Note: the PDK is modified. The flow below ran on IHP SG13G2 with a modified .lib file, in which the cells' delays, pin capacitances and power were randomly rescaled. The results are therefore not those of the original IHP SG13G2. The other PDK files (.lef, .gds, wire RC) are unchanged.

<file path="src/rtl/ntt_stage_addr_gen.sv">
// Per-stage NTT butterfly scheduler: two butterflies per beat, N/4 beats per pass, zeta_valid one cycle after each accept.
// Outputs are registered and valid one cycle after start; they are held bit-stable while out_ready is low.
module ntt_stage_addr_gen #(
    parameter int NTT_STAGE_CNT = 8,
    parameter int STAGE         = 0
) (
    input  logic                     clk,
    input  logic                     rst_n,
    input  logic                     start,
    input  logic                     out_ready,
    output logic                     out_valid,
    output logic [NTT_STAGE_CNT-1:0] idx_a    [2],
    output logic [NTT_STAGE_CNT-1:0] idx_b    [2],
    output logic [NTT_STAGE_CNT-2:0] rom_addr [2],
    output logic                     zeta_valid,
    output logic                     busy,
    output logic                     done
);

    localparam int W  = NTT_STAGE_CNT;
    localparam int KW = W - 2;
    localparam int SH = W - 1 - STAGE;

    localparam logic [W-1:0]  LEN    = W'(1) << SH;
    // At STAGE 0 this wraps to zero, so the mask becomes all ones and the offset is j itself.
    localparam logic [W-2:0]  LEN1   = (W-1)'(1) << SH;
    localparam logic [W-2:0]  OMASK  = LEN1 - (W-1)'(1);
    localparam logic [KW-1:0] K_LAST = '1;

    typedef enum logic {IDLE, RUN} state_t;

    state_t        state;
    logic [KW-1:0] k;
    logic [KW-1:0] k_load;
    logic          accept;
    logic          last;

    logic [W-2:0]  jv    [2];
    logic [W-2:0]  gv    [2];
    logic [W-1:0]  a_nxt [2];
    logic [W-1:0]  b_nxt [2];
    logic [W-2:0]  r_nxt [2];

    assign accept = out_valid & out_ready;
    assign last   = (k == K_LAST);
    assign done   = accept & last;
    assign k_load = (state == RUN) ? k + KW'(1) : '0;

    // Index pair for the beat about to be presented: j = 2k+lane, split into group and offset.
    always_comb begin
        for (int l = 0; l < 2; l++) begin
            jv[l]    = {k_load, l[0]};
            gv[l]    = jv[l] >> SH;
            a_nxt[l] = ({1'b0, gv[l]} << (SH + 1)) | {1'b0, jv[l] & OMASK};
            b_nxt[l] = a_nxt[l] + LEN;
            r_nxt[l] = gv[l];
        end
    end

    always_ff @(posedge clk or negedge rst_n) begin
        if (!rst_n) begin
            state      <= IDLE;
            k          <= '0;
            out_valid  <= 1'b0;
            busy       <= 1'b0;
            zeta_valid <= 1'b0;
            for (int l = 0; l < 2; l++) begin
                idx_a[l]    <= '0;
                idx_b[l]    <= '0;
                rom_addr[l] <= '0;
            end
        end else begin
            zeta_valid <= accept;
            case (state)
                IDLE: begin
                    if (start) begin
                        state     <= RUN;
                        busy      <= 1'b1;
                        out_valid <= 1'b1;
                        k         <= '0;
                        for (int l = 0; l < 2; l++) begin
                            idx_a[l]    <= a_nxt[l];
                            idx_b[l]    <= b_nxt[l];
                            rom_addr[l] <= r_nxt[l];
                        end
                    end
                end
                RUN: begin
                    if (accept) begin
                        if (last) begin
                            state     <= IDLE;
                            busy      <= 1'b0;
                            out_valid <= 1'b0;
                            k         <= '0;
                            for (int l = 0; l < 2; l++) begin
                                idx_a[l]    <= '0;
                                idx_b[l]    <= '0;
                                rom_addr[l] <= '0;
                            end
                        end else begin
                            k <= k_load;
                            for (int l = 0; l < 2; l++) begin
                                idx_a[l]    <= a_nxt[l];
                                idx_b[l]    <= b_nxt[l];
                                rom_addr[l] <= r_nxt[l];
                            end
                        end
                    end
                end
                default: state <= IDLE;
            endcase
        end
    end

endmodule

</file>
<file path="config.mk">
export PLATFORM = ihp-sg13g2
export DESIGN_NAME = ntt_stage_addr_gen
export DESIGN_NICKNAME = d
export VERILOG_FILES = /design/src/rtl/ntt_stage_addr_gen.sv
export SDC_FILE = /design/constraint.sdc
export NUM_CORES = 1
export LEC_CHECK = 0
export BUFFER_PORTS_ARGS = -buffer_cell sg13g2_buf_2
export CORE_AREA = 22 22 85 88
export DETAILED_ROUTE_END_ITERATION = 8
export DIE_AREA = 0 0 107 110
export GPL_TIMING_DRIVEN = 1
export LIB_FILES = /design/modified/sg13g2_stdcell_typ_1p20V_25C.lib
export PLACE_DENSITY_LB_ADDON = 0.08
export REMOVE_ABC_BUFFERS = 1
export SETUP_SLACK_MARGIN = 0.02
export SYNTH_ARGS = -nofsm -noshare
export SYNTH_HDL_FRONTEND = slang
export SYNTH_SLANG_ARGS = --single-unit
</file>
<file path="constraint.sdc">
create_clock -name clk -period 1.5 [get_ports clk]
set_input_delay 0.225 -clock clk [delete_from_list [all_inputs] [get_ports clk]]
set_output_delay 0.225 -clock clk [all_outputs]
set_load 0.05 [all_outputs]
</file>
<file path="ihp-sg13g2_excerpts/config.mk">
# Some lines of ihp-sg13g2/config.mk
# The design's config.mk overrides what is set with ?=.
export DONT_USE_CELLS += \
sg13g2_lgcp_1 \
sg13g2_sighold \
sg13g2_slgcp_1 \
sg13g2_dfrbp_2
export IO_PLACER_V ?= Metal2
export IO_PLACER_H ?= Metal3
export MIN_ROUTING_LAYER    ?= Metal2
export MAX_ROUTING_LAYER    ?= Metal5
</file>
<file path="ihp-sg13g2_excerpts/tech.lef">
# Some lines of ihp-sg13g2/lef/sg13g2_tech.lef
LAYER Metal2
  TYPE ROUTING ;
  DIRECTION VERTICAL ;
  PITCH 0.48 ;
  WIDTH 0.20 ;
END Metal2
LAYER Metal3
  TYPE ROUTING ;
  DIRECTION HORIZONTAL ;
  PITCH 0.42 ;
  WIDTH 0.20 ;
END Metal3
LAYER Metal4
  TYPE ROUTING ;
  DIRECTION VERTICAL ;
  PITCH 0.48 ;
  WIDTH 0.20 ;
END Metal4
LAYER Metal5
  TYPE ROUTING ;
  DIRECTION HORIZONTAL ;
  PITCH 0.42 ;
  WIDTH 0.20 ;
END Metal5
# Some lines of ihp-sg13g2/lef/sg13g2_stdcell.lef
SITE CoreSite
  CLASS CORE ;
  SIZE 0.48 BY 3.78 ;
END CoreSite
</file>
<file path="ihp-sg13g2_excerpts/setRC.tcl">
# Some lines of ihp-sg13g2/setRC.tcl
# kohm/um and pF/um, for estimates until the routed wires are extracted.
set_layer_rc -layer Metal2 -resistance 2.53519E-03 -capacitance 1.69121E-04
set_layer_rc -layer Metal3 -resistance 1.54329E-03 -capacitance 1.82832E-04
set_layer_rc -layer Metal4 -resistance 6.31424E-04 -capacitance 1.66454E-04
set_layer_rc -layer Metal5 -resistance 6.84051E-04 -capacitance 8.57431E-05
set_wire_rc -signal -resistance 2.07259E-03 -capacitance 1.73072E-04
set_wire_rc -clock -resistance 2.48603E-03 -capacitance 1.44812E-04
</file>
<file path="ihp-sg13g2_excerpts/modified/cells.lib">
/* modified .lib: these are not the original PDK's values */
/* An excerpt, not the whole library; the values are the modified ones that the flow read. Cells:
   for some kinds of gate, the type with the most total area after synthesis of the first run. It
   also covers part of the worst setup path after layout of the first run. Delay tables are given
   for some arcs of that path, cut to the rows and columns near its slews and loads. Further tables
   are examples, with their first few index points only. Other cells, attributes and tables are
   omitted. */
/* /design/modified/sg13g2_stdcell_typ_1p20V_25C.lib (modified) */
library (sg13g2_stdcell_typ_1p20V_25C) {
  delay_model : table_lookup;
  capacitive_load_unit (1,pf);
  leakage_power_unit : "1pW";
  time_unit : "1ns";
  voltage_unit : "1V";
  nom_voltage : 1.2;
  power_lut_template (POWER_7x7ds1) {
    variable_1 : input_transition_time;
    variable_2 : total_output_net_capacitance;
  }
  lu_table_template (TIMING_DELAY_7x7ds1) {
    variable_1 : input_net_transition;
    variable_2 : total_output_net_capacitance;
  }
  power_lut_template (passive_POWER_7x1ds1) {
    variable_1 : input_transition_time;
  }
  cell (sg13g2_a21oi_1) {
    area : 9.072;
    cell_leakage_power : 106.464;
    pin (Y) {
      direction : "output";
      function : "!((A1*A2)+B1)";
      timing () {
        related_pin : "A1";
        timing_sense : negative_unate;
        timing_type : combinational;
        cell_rise (TIMING_DELAY_7x7ds1) {
          index_1 ("0.0186, 0.0966");
          index_2 ("0.001, 0.0234, 0.039");
          values ( \
            "0.045972, 0.175129, 0.263361", \
            "0.0711948, 0.206939, 0.295587" \
          );
        }
      }
    }
    pin (A1) {
      direction : "input";
      capacitance : 0.00334545;
    }
    pin (A2) {
      direction : "input";
      capacitance : 0.00338493;
    }
    pin (B1) {
      direction : "input";
      capacitance : 0.0031949;
    }
  }
  cell (sg13g2_and2_1) {
    area : 9.072;
    cell_leakage_power : 162.38;
    pin (X) {
      direction : "output";
      function : "(A*B)";
      timing () {
        related_pin : "A";
        timing_sense : positive_unate;
        timing_type : combinational;
        cell_rise (TIMING_DELAY_7x7ds1) {
          index_1 ("0.0186, 0.0966, 0.174");
          index_2 ("0.001, 0.0234");
          values ( \
            "0.0696124, 0.141836", \
            "0.103412, 0.176657", \
            "0.125592, 0.199705" \
          );
        }
      }
    }
    pin (A) {
      direction : "input";
      capacitance : 0.00279682;
    }
    pin (B) {
      direction : "input";
      capacitance : 0.00278973;
    }
  }
  cell (sg13g2_buf_1) {
    area : 7.2576;
    cell_leakage_power : 190.848;
    pin (X) {
      direction : "output";
      function : "A";
      timing () {
        related_pin : "A";
        timing_sense : positive_unate;
        timing_type : combinational;
        cell_rise (TIMING_DELAY_7x7ds1) {
          index_1 ("0.0966, 0.174");
          index_2 ("0.001, 0.0234, 0.039");
          values ( \
            "0.153502, 0.276072, 0.356819", \
            "0.192008, 0.315941, 0.396535" \
          );
        }
      }
      internal_power () {
        related_pin : "A";
        rise_power (POWER_7x7ds1) {
          index_1 ("0.0186, 0.0966");
          index_2 ("0.001, 0.0234");
          values ( \
            "0.00748589, 0.00802299", \
            "0.0071304, 0.00757063" \
          );
        }
      }
    }
    pin (A) {
      direction : "input";
      capacitance : 0.00334982;
    }
  }
  cell (sg13g2_buf_2) {
    area : 9.072;
    pin (X) {
      direction : "output";
      function : "A";
      timing () {
        related_pin : "A";
        timing_sense : positive_unate;
        timing_type : combinational;
        cell_rise (TIMING_DELAY_7x7ds1) {
          index_1 ("0.174, 0.3294, 0.6408");
          index_2 ("0.001, 0.0468, 0.078, 0.1296");
          values ( \
            "0.217806, 0.352294, 0.433294, 0.566476", \
            "0.282665, 0.424976, 0.504658, 0.637064", \
            "0.371733, 0.532336, 0.611181, 0.742263" \
          );
        }
      }
    }
    pin (A) {
      direction : "input";
      capacitance : 0.0038765;
    }
  }
  cell (sg13g2_dfrbpq_1) {
    area : 48.9888;
    cell_leakage_power : 939.349;
    pin (Q) {
      direction : "output";
      function : "IQ";
      timing () {
        related_pin : "CLK";
        timing_sense : non_unate;
        timing_type : rising_edge;
        cell_rise (TIMING_DELAY_7x7ds1) {
          index_1 ("0.0966, 0.174, 0.3294");
          index_2 ("0.0234, 0.039, 0.0648");
          values ( \
            "0.251911, 0.29404, 0.363407", \
            "0.276693, 0.318811, 0.388167", \
            "0.313969, 0.356182, 0.425525" \
          );
        }
      }
    }
    pin (CLK) {
      direction : "input";
      capacitance : 0.00282507;
      internal_power () {
        rise_power (passive_POWER_7x1ds1) {
          index_1 ("0.0186, 0.0966, 0.174");
          values ( \
            "0.00938978, 0.00906142, 0.00908386" \
          );
        }
      }
    }
    pin (D) {
      direction : "input";
      capacitance : 0.00144801;
    }
    pin (RESET_B) {
      direction : "input";
      capacitance : 0.00518839;
    }
    ff (IQ,IQN) {
      clear : "RESET_B'";
      clocked_on : "CLK";
      next_state : "D";
    }
  }
  cell (sg13g2_inv_1) {
    area : 5.4432;
    cell_leakage_power : 74.9738;
    pin (Y) {
      direction : "output";
      function : "!(A)";
      timing () {
        related_pin : "A";
        timing_sense : negative_unate;
        timing_type : combinational;
        cell_rise (TIMING_DELAY_7x7ds1) {
          index_1 ("0.0186, 0.0966");
          index_2 ("0.001, 0.0234");
          values ( \
            "0.0234438, 0.0967825", \
            "0.0454101, 0.145212" \
          );
        }
      }
    }
    pin (A) {
      direction : "input";
      capacitance : 0.00278143;
    }
  }
  cell (sg13g2_nand3_1) {
    area : 9.072;
    cell_leakage_power : 134.265;
    pin (Y) {
      direction : "output";
      function : "!(A*B*C)";
      timing () {
        related_pin : "A";
        timing_sense : negative_unate;
        timing_type : combinational;
        cell_rise (TIMING_DELAY_7x7ds1) {
          index_1 ("0.0186, 0.0966, 0.174");
          index_2 ("0.001, 0.0234, 0.039");
          values ( \
            "0.0425269, 0.148383, 0.220159", \
            "0.0818284, 0.219731, 0.293815", \
            "0.101331, 0.276428, 0.35905" \
          );
        }
      }
    }
    pin (A) {
      direction : "input";
      capacitance : 0.00362851;
    }
    pin (B) {
      direction : "input";
      capacitance : 0.00379196;
    }
    pin (C) {
      direction : "input";
      capacitance : 0.00375375;
    }
  }
  cell (sg13g2_nor3_1) {
    area : 9.072;
    cell_leakage_power : 182.561;
    pin (Y) {
      direction : "output";
      function : "!(A+B+C)";
      timing () {
        related_pin : "A";
        timing_sense : negative_unate;
        timing_type : combinational;
        cell_rise (TIMING_DELAY_7x7ds1) {
          index_1 ("0.0186, 0.0966, 0.174");
          index_2 ("0.001, 0.0234");
          values ( \
            "0.0759989, 0.272846", \
            "0.101317, 0.299954", \
            "0.116692, 0.321436" \
          );
        }
      }
    }
    pin (A) {
      direction : "input";
      capacitance : 0.00445625;
    }
    pin (B) {
      direction : "input";
      capacitance : 0.00447294;
    }
    pin (C) {
      direction : "input";
      capacitance : 0.00429016;
    }
  }
  cell (sg13g2_o21ai_1) {
    area : 9.072;
    cell_leakage_power : 112.71;
    pin (Y) {
      direction : "output";
      function : "!((A1+A2)*B1)";
      timing () {
        related_pin : "A1";
        timing_sense : negative_unate;
        timing_type : combinational;
        cell_rise (TIMING_DELAY_7x7ds1) {
          index_1 ("0.0186, 0.0966");
          index_2 ("0.001, 0.0234");
          values ( \
            "0.0735256, 0.24599", \
            "0.104883, 0.281635" \
          );
        }
      }
      internal_power () {
        related_pin : "B1";
        rise_power (POWER_7x7ds1) {
          index_1 ("0.0186, 0.0966, 0.174");
          index_2 ("0.001, 0.0234, 0.039");
          values ( \
            "0.00179519, 0.00233957, 0.00233149", \
            "0.00163261, 0.00208938, 0.00213069", \
            "0.00178979, 0.00193604, 0.00208058" \
          );
        }
      }
    }
    pin (A1) {
      direction : "input";
      capacitance : 0.0032704;
    }
    pin (A2) {
      direction : "input";
      capacitance : 0.00324038;
    }
    pin (B1) {
      direction : "input";
      capacitance : 0.00311334;
    }
  }
  cell (sg13g2_or4_1) {
    area : 14.5152;
    cell_leakage_power : 115.421;
    pin (X) {
      direction : "output";
      function : "(A+B+C+D)";
      timing () {
        related_pin : "A";
        timing_sense : positive_unate;
        timing_type : combinational;
        cell_rise (TIMING_DELAY_7x7ds1) {
          index_1 ("0.0186, 0.0966");
          index_2 ("0.001, 0.0234, 0.039");
          values ( \
            "0.118212, 0.240084, 0.317408", \
            "0.193603, 0.315207, 0.392556" \
          );
        }
      }
    }
    pin (A) {
      direction : "input";
      capacitance : 0.00282076;
    }
    pin (B) {
      direction : "input";
      capacitance : 0.00272189;
    }
    pin (C) {
      direction : "input";
      capacitance : 0.00268619;
    }
    pin (D) {
      direction : "input";
      capacitance : 0.0025967;
    }
  }
  cell (sg13g2_tielo) {
    area : 7.2576;
    cell_leakage_power : 52.6417;
    pin (L_LO) {
      direction : "output";
      function : "0";
    }
  }
  cell (sg13g2_xnor2_1) {
    area : 14.5152;
    cell_leakage_power : 171.395;
    pin (Y) {
      direction : "output";
      function : "!(A^B)";
      timing () {
        related_pin : "A";
        timing_sense : non_unate;
        timing_type : combinational;
        cell_rise (TIMING_DELAY_7x7ds1) {
          index_1 ("0.0186, 0.0966, 0.174");
          index_2 ("0.001, 0.0234, 0.039");
          values ( \
            "0.0592917, 0.203192, 0.301218", \
            "0.0893122, 0.238255, 0.336678", \
            "0.107961, 0.26854, 0.367813" \
          );
        }
      }
    }
    pin (A) {
      direction : "input";
      capacitance : 0.00685858;
    }
    pin (B) {
      direction : "input";
      capacitance : 0.00620774;
    }
  }
}
</file>
(results with the modified .lib)
## Word level (Yosys, flattened, before mapping)

Cells that the tools add are included.
W data, S select, Z words.

| word-level totals | value |
|---|---|
| flip-flop bits (word level) | 55 |
| word-level logic and storage cells | 46 |

| operators by class | value |
|---|---|
| bitwise gates (word level) | 3 |
| equal/unequal tests | 4 |
| $add $sub $neg | 3 |
| reduce and logical (&&, ||, !) cells | 2 |
| multiplexer cells | 24 |

Operators with widths:

| cell | count |
|---|---|
| $mux W16 | 5 |
| $pmux W16 S2 | 2 |
| $mux W14 | 2 |
| $pmux W14 S2 | 1 |
| $mux W6 | 4 |
| $add A7 B8 Y8 const B | 2 |
| $mux W15 | 1 |
| $pmux W6 S2 | 1 |
| $add A6 B1 Y6 const B | 1 |
| $eq A6 B6 Y1 const B | 1 |
| $mux W1 | 6 |
| $ne A2 B1 Y1 const B | 2 |
| $pmux W1 S2 | 2 |
| $reduce_and A3 Y1 | 1 |
| $and A1 B1 Y1 | 2 |
| $ne A2 B2 Y1 const B | 1 |
| $reduce_and A2 Y1 | 1 |
| $not A1 Y1 | 1 |

## Depth between registers and ports, before layout

Gate-level depths: netlist of the first run.

| depth | value |
|---|---|
| depth in word-level cells | 6 |
| depth in mapped cells | 4 |
| mapped depth without buffers | 4 |

## Least setup slack after synthesis of the first run

No wires, ideal clock.

| timing | value |
|---|---|
| kind | register to register |
| from | reg, netlist name idx_b[1] |
| to | reg idx_b[0] (netlist bit) |
| clock period less this slack | 1.849 ns |
| arrival | 1.698 ns |
| stages on the path, launching flop included | 4 |
| path buffers | 0 |
| slack | -0.349 ns |
| required time | 1.349 ns |
| cell sequence | dfrbpq_1 -> nand4_1 -> nor3_1 -> o21ai_1 |

RTL lines:

| element | RTL line | RTL |
|---|---|---|
| end signal: indexed assignment | 83 | `idx_b[l] <= b_nxt[l];` |
| end signal: indexed assignment | 104 | `idx_b[l] <= b_nxt[l];` |
| end: declaration | 13 | `output logic [NTT_STAGE_CNT-1:0] idx_b [2],` |

## The excerpt's cells in the synthesized netlist of the first run

Cells by type:

| library cell | count | area (um2) |
|---|---|---|
| dfrbpq_1 | 10 | 489.9 |
| buf_1 | 41 | 297.6 |
| o21ai_1 | 10 | 90.7 |
| nand3_1 | 5 | 45.4 |
| inv_1 | 7 | 38.1 |
| or4_1 | 2 | 29.0 |
| a21oi_1 | 3 | 27.2 |
| and2_1 | 2 | 18.1 |
| nor3_1 | 2 | 18.1 |
| xnor2_1 | 1 | 14.5 |
| tielo | 1 | 7.3 |
| other types (6) | 13 | 123.4 |
| all cells | 97 | 1,199.3 |

## Slew, load and delay along the final worst setup path of the first run

Extracted parasitics: loads include the wires, and delays are computed at the effective capacitance, not at the whole load.

| start of the path | value |
|---|---|
| kind | register to output |
| launch clock arrival | 0.3375 ns |

Arc by arc:

| library cell | pins | transitions | wire delay to the input (ns) | input transition (ns) | fanout | load capacitance (pF) | arc delay (ns) | arrival at the output (ns) |
|---|---|---|---|---|---|---|---|---|
| dfrbpq_1 | CLK to Q | rise to rise | 0.0000 | 0.1213 | 5 | 0.0262 | 0.2673 | 0.6048 |
| buf_1 | A to X | rise to rise | 0.0000 | 0.1088 | 6 | 0.0370 | 0.3526 | 0.9574 |
| buf_2 | A to X | rise to rise | 0.0002 | 0.2890 | 1 | 0.0544 | 0.4249 | 1.3825 |

| end of the path | value |
|---|---|
| arrival | 1.3835 ns |
| required time | 1.2750 ns |
| slack | -0.1085 ns |

(results with the modified .lib)
==> run_results.csv, run 1 <==
group,metric,value,unit
place,place_congestion,0.521,
power,combPwrFrac,74.0,%
worst_setup_path,cp-start-kind,"flip-flop",
power,ir_worst_vdd,4.70,mV
floorplan,fp-row-count,17,
floorplan,tapCellCount,0,
cells_and_area,syn2layout_area_growth,45.7,%
sta,setup-violations-final,8,
route,viasPerCell,4.73,
worst_setup_path,timing.rr.end,"idx_b[5]",
sta,timing.final.crit_share,107,%
worst_setup_path,r2r_slack,0.03,ns
sta,drv_fanout,0,
clocking,cts_buffers,3,
grt,overflow,0,
worst_setup_path,timing.rr.start,"busy",
worst_setup_path,cp.arrival,1.38,ns
power,switchingPower,1.04,mW
cells_and_area,stdcell_count,124,
min_path,hold_path_depth,3,
sta,worst_pin_slew,0.426,ns
clocking,cts.path.max_buffers,2,
cells_and_area,antenna_cells,0,
min_path,min_to,"busy",
worst_setup_path,end_kind,"primary output",
floorplan,die_x,107,um
sta,period_minus_slack,1.61,ns
synthesis,ys_ff_latch,10,
worst_setup_path,reg2regPathDepth,4,
clocking,clock_latency,0.34,ns
sta,finClkSkew,0.00318,ns
worst_setup_path,crit_required,1.27,ns
cells_and_area,nets,130,
cells_and_area,drive_gt1_share,35.5,%
clocking,clk_pin_slew,0.12,ns
place,hpwl,2640,um
grt,grt_pass1_vias,588,
sta,rsz0062_at_grt,"true",
floorplan,fp.dieH,110,um
clocking,cts_tree,"done",
place,io_buffer_count,35,
sta,slew_viol_final,0,
route,first_pass_iters,4,
grt,grt_start_max_net_pins,8,
min_path,min_from,"start",
floorplan,dieArea,11800,sq um
grt,antenna_found_initial,0,
synthesis,synthCells,97,
synthesis,ys_warn_count,1,
power,power_density,1270,nW/um^2
cells_and_area,fillers,246,
sta,slew_headroom,83.0,%
route,routedLengthmetal2,1730,um
route,drc,0,
cells_and_area,final_cell_mix,"buf_2 (22), tielo (18), buf_8 (18), o21ai_1 (10), buf_1 (10)",
power,p_int,1.17,mW
floorplan,pin_count,54,
power,p_leak,165,nW
sta,postLayoutSetupSlackWorst,-0.109,ns
worst_setup_path,critPathMaxFanout,6,
place,dp.cells,119,
route,maxUsedRoutingLayer,"Metal4",
job,timing.max_cap.violations,0,
synthesis,yosysUniqueCellTypes,17,
status,violations,"setup timing",
clocking,root_buffer,"buf_2",
sta,fmax,0.622,GHz
synthesis,syn_area,1200,sq um
route,route.metal3.wl,1440,um
status,status,"finished with violations",
sta,finalHoldWorstSlack,0.207,ns
route,wirelength,3180,um
route,metal4_length,8,um
clocking,cts_num_sinks,10,
sta,hold_violations,0,
synthesis,yosysSeqAreaShare,40.8,%
min_path,worstHoldPathType,"in -> reg",
route,drt_iter0_drc,37,
worst_setup_path,worstSetupStartpoint,"idx_b[3]",
grt,grt_first_pass_wirelength,4510,um
worst_setup_path,critPathKind,"reg -> out",
cells_and_area,layout_commonest_cell,"buf_2",
power,switching_share,46.9,%
clocking,htree_levels,1,
grt,grt_use_total,3.76,%
power,seqPwrFrac,20.8,%
floorplan,start_util,29.7,%
route,wire_per_inst,25.6,um
power,power.share.clock,5.2,%
synthesis,syn_area_per_cell,12.4,sq um
route,ant_nets,0,
floorplan,core,4040,sq um
route,num_vias,586,
layer usage:
metal	global-route usage [%]	up-vias
Metal1	-	326
Metal2	9.52	258
Metal5	0	-
Metal3	5.89	2
Metal4	0	0
what timing repair did:
| action | CTS | global route |
|---|---|---|
| resized for setup | 27 | 16 |
| hold buffers | 0 | 0 |
| setup buffers | 1 | 1 |
| pin swaps | 2 | 1 |
| setup endpoints to repair | 21 | 24 |
flip-flops by register name, indices dropped and copies added (netlist names):
register / flops
idx_b: 7
state: 1
busy: 1
zeta_valid: 1
synthesized netlist by cell type (all sizes together):
cell type / instances / area share (%)
nand4: 3 / 2.7
nand3: 5 / 3.8
nand2: 6 / 3.6
buf: 41 / 25
or4: 2 / 2.4
tielo: 1 / 0.61
and4: 1 / 1.2
nand3b: 1 / 1.1
nor2: 1 / 0.61
nor3: 2 / 1.5
dfrbpq: 10 / 41
o21ai: 10 / 7.6
a21oi: 3 / 2.3
a21o: 1 / 1.1
and2: 2 / 1.5
inv: 7 / 3.2
xnor2: 1 / 1.2
critical path, cell delays in order (launching register included):
cell and delay, ns:
dfrbpq_1 0.27, buf_1 0.35, buf_2 0.42
worst max path at each step:
stage                end  cells after the start
4_1_cts             done                      3
2_1_floorplan   idx_b[0]                      3
3_3_place_gp    idx_b[5]                      5
3_5_place_dp    idx_b[5]                      5
6_report       idx_a[11]                      2
5_1_grt             done                      3
layout make-up:
type	instances	area, sq um	share of cell area, %
Inverter	7	38.1	2.18
Clock buffer	3	27.2	1.56
Multi-Input combinational cell	38	374	21.4
Timing Repair Buffer	48	684	39.1
Tie cell	18	131	7.48
Sequential cell	10	494	28.2
stage by stage:
| step | instance area [sq um] | setup WS [ns] | utilization, % | TNS [ns] | power [mW] |
|---|---|---|---|---|---|
| floorplan | 1030 | -0.979 | - | -5.16 | 1.23 |
| global placement | 1420 | -0.0500 | 35.2 | -0.0934 | 1.63 |
| detailed placement | 1420 | -0.0445 | 35.2 | -0.0815 | 1.63 |
| CTS | 1620 | -0.137 | 40.1 | -0.589 | 1.99 |
| global route | 1750 | -0.221 | 43.2 | -1.78 | 2.30 |
| finish | 1750 | -0.109 | 43.2 | -0.629 | 2.21 |
cell families after synthesis:
| family | Yosys count | share of synthesized area [%] |
|---|---|---|
| buf+inv | 48 | 28.0 |
| simple gates | 23 | 18.5 |
| compound gates | 14 | 10.9 |
| flops | 10 | 40.8 |
| xor+xnor | 1 | 1.21 |
| other cells | 1 | 0.605 |
power by group through the flow:
stage          combinational [mW]  sequential, mW  clock (mW)
4_1_cts                      1.42           0.460       0.116
6_report                     1.64           0.461       0.115
5_1_grt                      1.70           0.469       0.127
3_5_place_dp                 1.16           0.474           0
2_1_floorplan               0.176            1.05           0
3_3_place_gp                 1.16           0.472           0
(Power assumes the default switching activity.)
==> inputs of run 2 (changes only) <==
Settings changed: SKIP_LAST_GASP from default to 1, SLEW_MARGIN from default to 20, TNS_END_PERCENT from default to 1.
(results with the modified .lib)
==> run 2 against run 1 <==
Effect of this change: the flow still finishes with violations (setup timing); via count unchanged; register-to-register slack about the same; sequential share of layout area up 4.9 points; count of clock-buffer cells in the layout unchanged; flip-flop and latch count unchanged; critical endpoint is now done; clock power about the same.
==> run_results.csv, run 2 (synthesis gave the netlist of run 1 again) <==
group,metric,value,unit
status,status,"finished with violations",
status,violations,"setup timing",
worst_setup_path,crit_required,1.27,ns
power,power_density,1170,nW/um^2
route,ant_nets,0,
sta,slew_viol_final,0,
route,drc,0,
clocking,clk_pin_slew,0.11,ns
route,wirelength,3130,um
floorplan,tapCellCount,0,
clocking,clock_latency,0.34,ns
grt,grt_first_pass_wirelength,4490,um
cells_and_area,drive_gt1_share,33.1,%
route,first_pass_iters,4,
cells_and_area,postLayoutCoreUtil,36.9,%
worst_setup_path,cpPeakStageDelay,0.34,ns
worst_setup_path,reg2regPathDepth,4,
cells_and_area,layout_commonest_cell,"buf_2",
sta,hold_violations,0,
place,hpwl,2640,um
worst_setup_path,cp.arrival,1.38,ns
clocking,root_buffer,"buf_2",
clocking,htree_levels,1,
clocking,cts_buffers,3,
grt,grt_pass1_vias,587,
route,drt_iter0_drc,35,
floorplan,die_x,107,um
worst_setup_path,critPathKind,"reg -> out",
route,routedLengthmetal2,1670,um
sta,finClkSkew,0.00655,ns
sta,timing.final.crit_share,107,%
sta,finalHoldWorstSlack,0.208,ns
min_path,min_from,"start",
grt,grt_start_max_net_pins,8,
clocking,cts_tree,"done",
cells_and_area,final_cell_mix,"buf_2 (37), tielo (18), buf_1 (13), o21ai_1 (10), dfrbpq_1 (8)",
clocking,cts_num_sinks,10,
cells_and_area,largest_register_ffs,7,
cells_and_area,stdcell_count,124,
route,viasPerCell,4.73,
floorplan,fp.dieH,110,um
floorplan,dieArea,11800,sq um
cells_and_area,syn2layout_area_growth,24.2,%
sta,drv_fanout,0,
cells_and_area,antenna_cells,0,
min_path,worstHoldPathType,"in -> reg",
place,io_buffer_count,35,
worst_setup_path,path_cells,"nand4_1 -> nor3_2 -> buf_8",
power,ir_worst_vdd,4.36,mV
route,metal4_length,8,um
worst_setup_path,r2r_slack,0.03,ns
power,p_leak,163,nW
cells_and_area,nets,130,
floorplan,start_util,29.7,%
sta,period_minus_slack,1.60,ns
grt,grt_use_total,3.74,%
route,num_vias,586,
floorplan,fp-row-count,17,
floorplan,core,4040,sq um
grt,overflow,0,
worst_setup_path,end_kind,"primary output",
min_path,hold_path_depth,3,
clocking,cts.path.max_buffers,2,
worst_setup_path,timing.rr.start,"busy",
route,wire_per_inst,25.2,um
sta,setup-violations-final,10,
worst_setup_path,critPathMaxFanout,2,
sta,worst_pin_slew,0.322,ns
place,pre_cts_slack,-0.0445,ns
route,route.metal3.wl,1450,um
place,dp.cells,119,
cells_and_area,top_register,"idx_b",
worst_setup_path,slowest_stage,"nand4_1",
worst_setup_path,timing.rr.end,"idx_b[5]",
worst_setup_path,cp_num_buf_inv,1,
place,place_congestion,0.521,
worst_setup_path,cp-start-kind,"flip-flop",
job,timing.max_cap.violations,0,
floorplan,pin_count,54,
clocking,cts_hold_buf,0,
worst_setup_path,crit_family,"simple AND/OR/NAND/NOR gates",
grt,antenna_found_initial,0,
sta,postLayoutSetupSlackWorst,-0.101,ns
sta,slew_headroom,87.1,%
sta,rsz0062_at_grt,"true",
min_path,min_to,"busy",
sta,fmax,0.625,GHz
==> run 2: tightest hold or removal path, delay by kind of cell <==
| kind | cells | cell delay [ns] |
|---|---|---|
| buffers and inverters | 1 | 0.14 |
| AOI/OAI and AO/OA | 2 | 0.12 |
==> run 2: layout make-up <==
class / instances / area, sq um
Timing Repair Buffer: 48 / 426
Fill cell: 271 / 2550
Inverter: 7 / 38.1
Multi-Input combinational cell: 38 / 374
Tie cell: 18 / 131
Sequential cell: 10 / 494
Clock buffer: 3 / 27.2
==> run 2: what timing repair did <==
item	CTS	global route
hold endpoints to repair	0	0
setup buffers	1	1
setup endpoints to repair	21	26
pin swaps	2	1
resized for setup	5	0
gates cloned	0	0
==> run 2: how the worst max path moves through the flow <==
stage	slack, ns	cells past startpoint	startpoint	endpoint
floorplan	-0.98	3	idx_b[1]	idx_b[0]
global placement	-0.05	5	out_ready	idx_b[5]
detailed placement	-0.04	5	out_ready	idx_b[5]
CTS	-0.14	3	busy	done
global route	-0.22	3	busy	done
finish	-0.10	3	busy	done
==> run 2: metrics by stage <==
step                setup TNS [ns]  area, sq um  power [mW]
detailed placement         -0.0815         1420        1.63
global placement           -0.0934         1420        1.63
CTS                         -0.581         1480        1.76
finish                      -0.304         1490        1.75
floorplan                    -5.16         1030        1.23
global route                 -2.03         1490        1.83
==> run 2: power breakdown <==
| part | internal (mW) | switching [mW] | total [mW] |
|---|---|---|---|
| combinational | 0.326 | 0.850 | 1.18 |
| sequential | 0.403 | 0.0554 | 0.458 |
| clock | 0.0520 | 0.0622 | 0.114 |
==> run 2: layer usage <==
metal	track usage, %	part of all wire (%)	vias to the layer above
Metal2	9.48	53	258
Metal3	5.86	46	2
Metal1	-	-	326
Metal5	0	0	-
Metal4	0	0.26	0
==> inputs of run 3 (changes only) <==
Settings changed: CAP_MARGIN from default to 5, RECOVER_POWER from default to 25.
(results with the modified .lib)
==> run 3 against run 2 <==
Effect of this change: the flow still finishes with violations (setup timing); critical path depth unchanged; clock power is essentially flat; sequential power hardly changed; non-clock buffer count did not move; first-iteration DRC count unchanged; largest cell class unchanged; critical path type unchanged; largest power group unchanged.
==> run_results.csv, run 3 (synthesis gave the netlist of run 1 again) <==
group,metric,value,unit
sta,slew_headroom,84.5,%
place,dp.cells,119,
sta,period_minus_slack,1.60,ns
worst_setup_path,critPathKind,"reg -> out",
cells_and_area,antenna_cells,0,
sta,worst_pin_slew,0.389,ns
place,io_buffer_count,35,
sta,setup-violations-final,10,
floorplan,fp.dieH,110,um
cells_and_area,regArea,494,sq um
cells_and_area,layout_commonest_cell,"buf_2",
cells_and_area,stdcell_count,124,
sta,drv_fanout,0,
floorplan,start_util,29.7,%
min_path,worstHoldPathType,"in -> reg",
grt,grt_start_max_net_pins,8,
power,switching_share,55.3,%
route,num_vias,586,
power,power_density,1170,nW/um^2
sta,finClkSkew,0.00655,ns
power,power.share.clock,6.5,%
power,combPwrFrac,67.2,%
cells_and_area,multi_input_area,374,sq um
grt,grt_first_pass_wirelength,4490,um
worst_setup_path,crit_required,1.27,ns
cells_and_area,drive_gt1_share,32.3,%
sta,postLayoutSetupSlackWorst,-0.101,ns
clocking,root_buffer,"buf_2",
job,timing.max_cap.violations,0,
grt,grt_pass1_vias,587,
clocking,cts.path.max_buffers,2,
worst_setup_path,end_kind,"primary output",
route,drc,0,
sta,slew_viol_final,0,
clocking,cts_tree,"done",
clocking,htree_levels,1,
power,p_leak,163,nW
worst_setup_path,r2r_slack,0.03,ns
clocking,cts_num_sinks,10,
power,ir_worst_vdd,4.36,mV
route,first_pass_iters,4,
place,placed_area,1420,sq um
sta,timing.final.crit_share,107,%
cells_and_area,syn2layout_area_growth,24.1,%
sta,finalHoldWorstSlack,0.208,ns
route,wire_per_inst,25.2,um
floorplan,core,4040,sq um
route,drt_iter0_drc,35,
worst_setup_path,cp.arrival,1.38,ns
floorplan,dieArea,11800,sq um
status,violations,"setup timing",
sta,rsz0062_at_grt,"true",
cells_and_area,nets,130,
floorplan,pin_count,54,
cells_and_area,fillers,272,
cells_and_area,final_cell_mix,"buf_2 (36), tielo (18), buf_1 (14), o21ai_1 (10), dfrbpq_1 (8)",
route,wirelength,3130,um
place,place_congestion,0.521,
power,switchingPower,0.967,mW
grt,grt_use_total,3.74,%
route,ant_nets,0,
worst_setup_path,cp-start-kind,"flip-flop",
clocking,clock_latency,0.34,ns
clocking,cts_buffers,3,
sta,final.setup.tns,-0.304,ns
cells_and_area,final_area,1490,sq um
place,hpwl,2640,um
route,viasPerCell,4.73,
sta,fmax,0.625,GHz
clocking,clk_pin_slew,0.11,ns
power,seqPwrFrac,26.2,%
sta,hold_violations,0,
grt,overflow,0,
cells_and_area,largest_register_ffs,7,
floorplan,die_x,107,um
worst_setup_path,critPathMaxFanout,2,
status,status,"finished with violations",
cells_and_area,top_register,"idx_b",
power,p_int,0.781,mW
place,pre_cts_slack,-0.0445,ns
floorplan,tapCellCount,0,
floorplan,fp-row-count,17,
grt,antenna_found_initial,0,
## run 3: cell count changes in the layout (fill, tap and decap cells not counted)
| cell | previous run | this run |
|---|---|---|
| buf_2 | 37 | 36 |
| buf_1 | 13 | 14 |
## run 3: power by group through the flow
stage	registers [mW]	logic, mW	clock network, mW
5_1_grt	0.468	1.24	0.127
4_1_cts	0.459	1.19	0.116
6_report	0.458	1.18	0.114
3_3_place_gp	0.472	1.16	0
2_1_floorplan	1.05	0.176	0
3_5_place_dp	0.474	1.16	0
## run 3: path summary, 6_finish.rpt
path	startpoint	cells after the start	end
worst max register to register	busy	4	idx_b[5]
worst min-delay path	start	3	busy
worst max-delay path	busy	3	done
worst min register to register	state	1	state
max in group asynchronous	rst_n	2	state
min in group asynchronous	rst_n	1	idx_b[2]
## run 3: critical path, stage by stage (launching register included)
cell and delay [ns]:
dfrbpq_1 0.22, nand4_1 0.34, nor3_2 0.22, buf_8 0.26
## run 3: area by class of cell
cell class	instances	area share [%]
Tie cell	18	8.78
Multi-Input combinational cell	38	25.1
Inverter	7	2.56
Clock buffer	3	1.83
Timing Repair Buffer	48	28.5
Sequential cell	10	33.2
## run 3: metrics by stage
step | total power, mW | util (%)
2_1_floorplan | 1.23 | -
4_1_cts | 1.76 | 36.7
3_3_place_gp | 1.63 | 35.2
6_report | 1.75 | 36.8
5_1_grt | 1.83 | 36.8
3_5_place_dp | 1.63 | 35.2
## run 3: layer usage
metal,wire length (um),up-vias,global-route usage (%)
Metal1,-,326,-
Metal2,1670,258,9.48
Metal3,1450,2,5.86
Metal4,8,0,0
Metal5,0,-,0
## run 3: what timing repair did
item / in CTS / in global routing
pin swaps: 2 / 1
setup endpoints to repair: 21 / 26
gates resized for setup: 5 / 0
setup buffers: 1 / 1
hold buffers: 0 / 0
endpoints found under the hold margin: 0 / 0
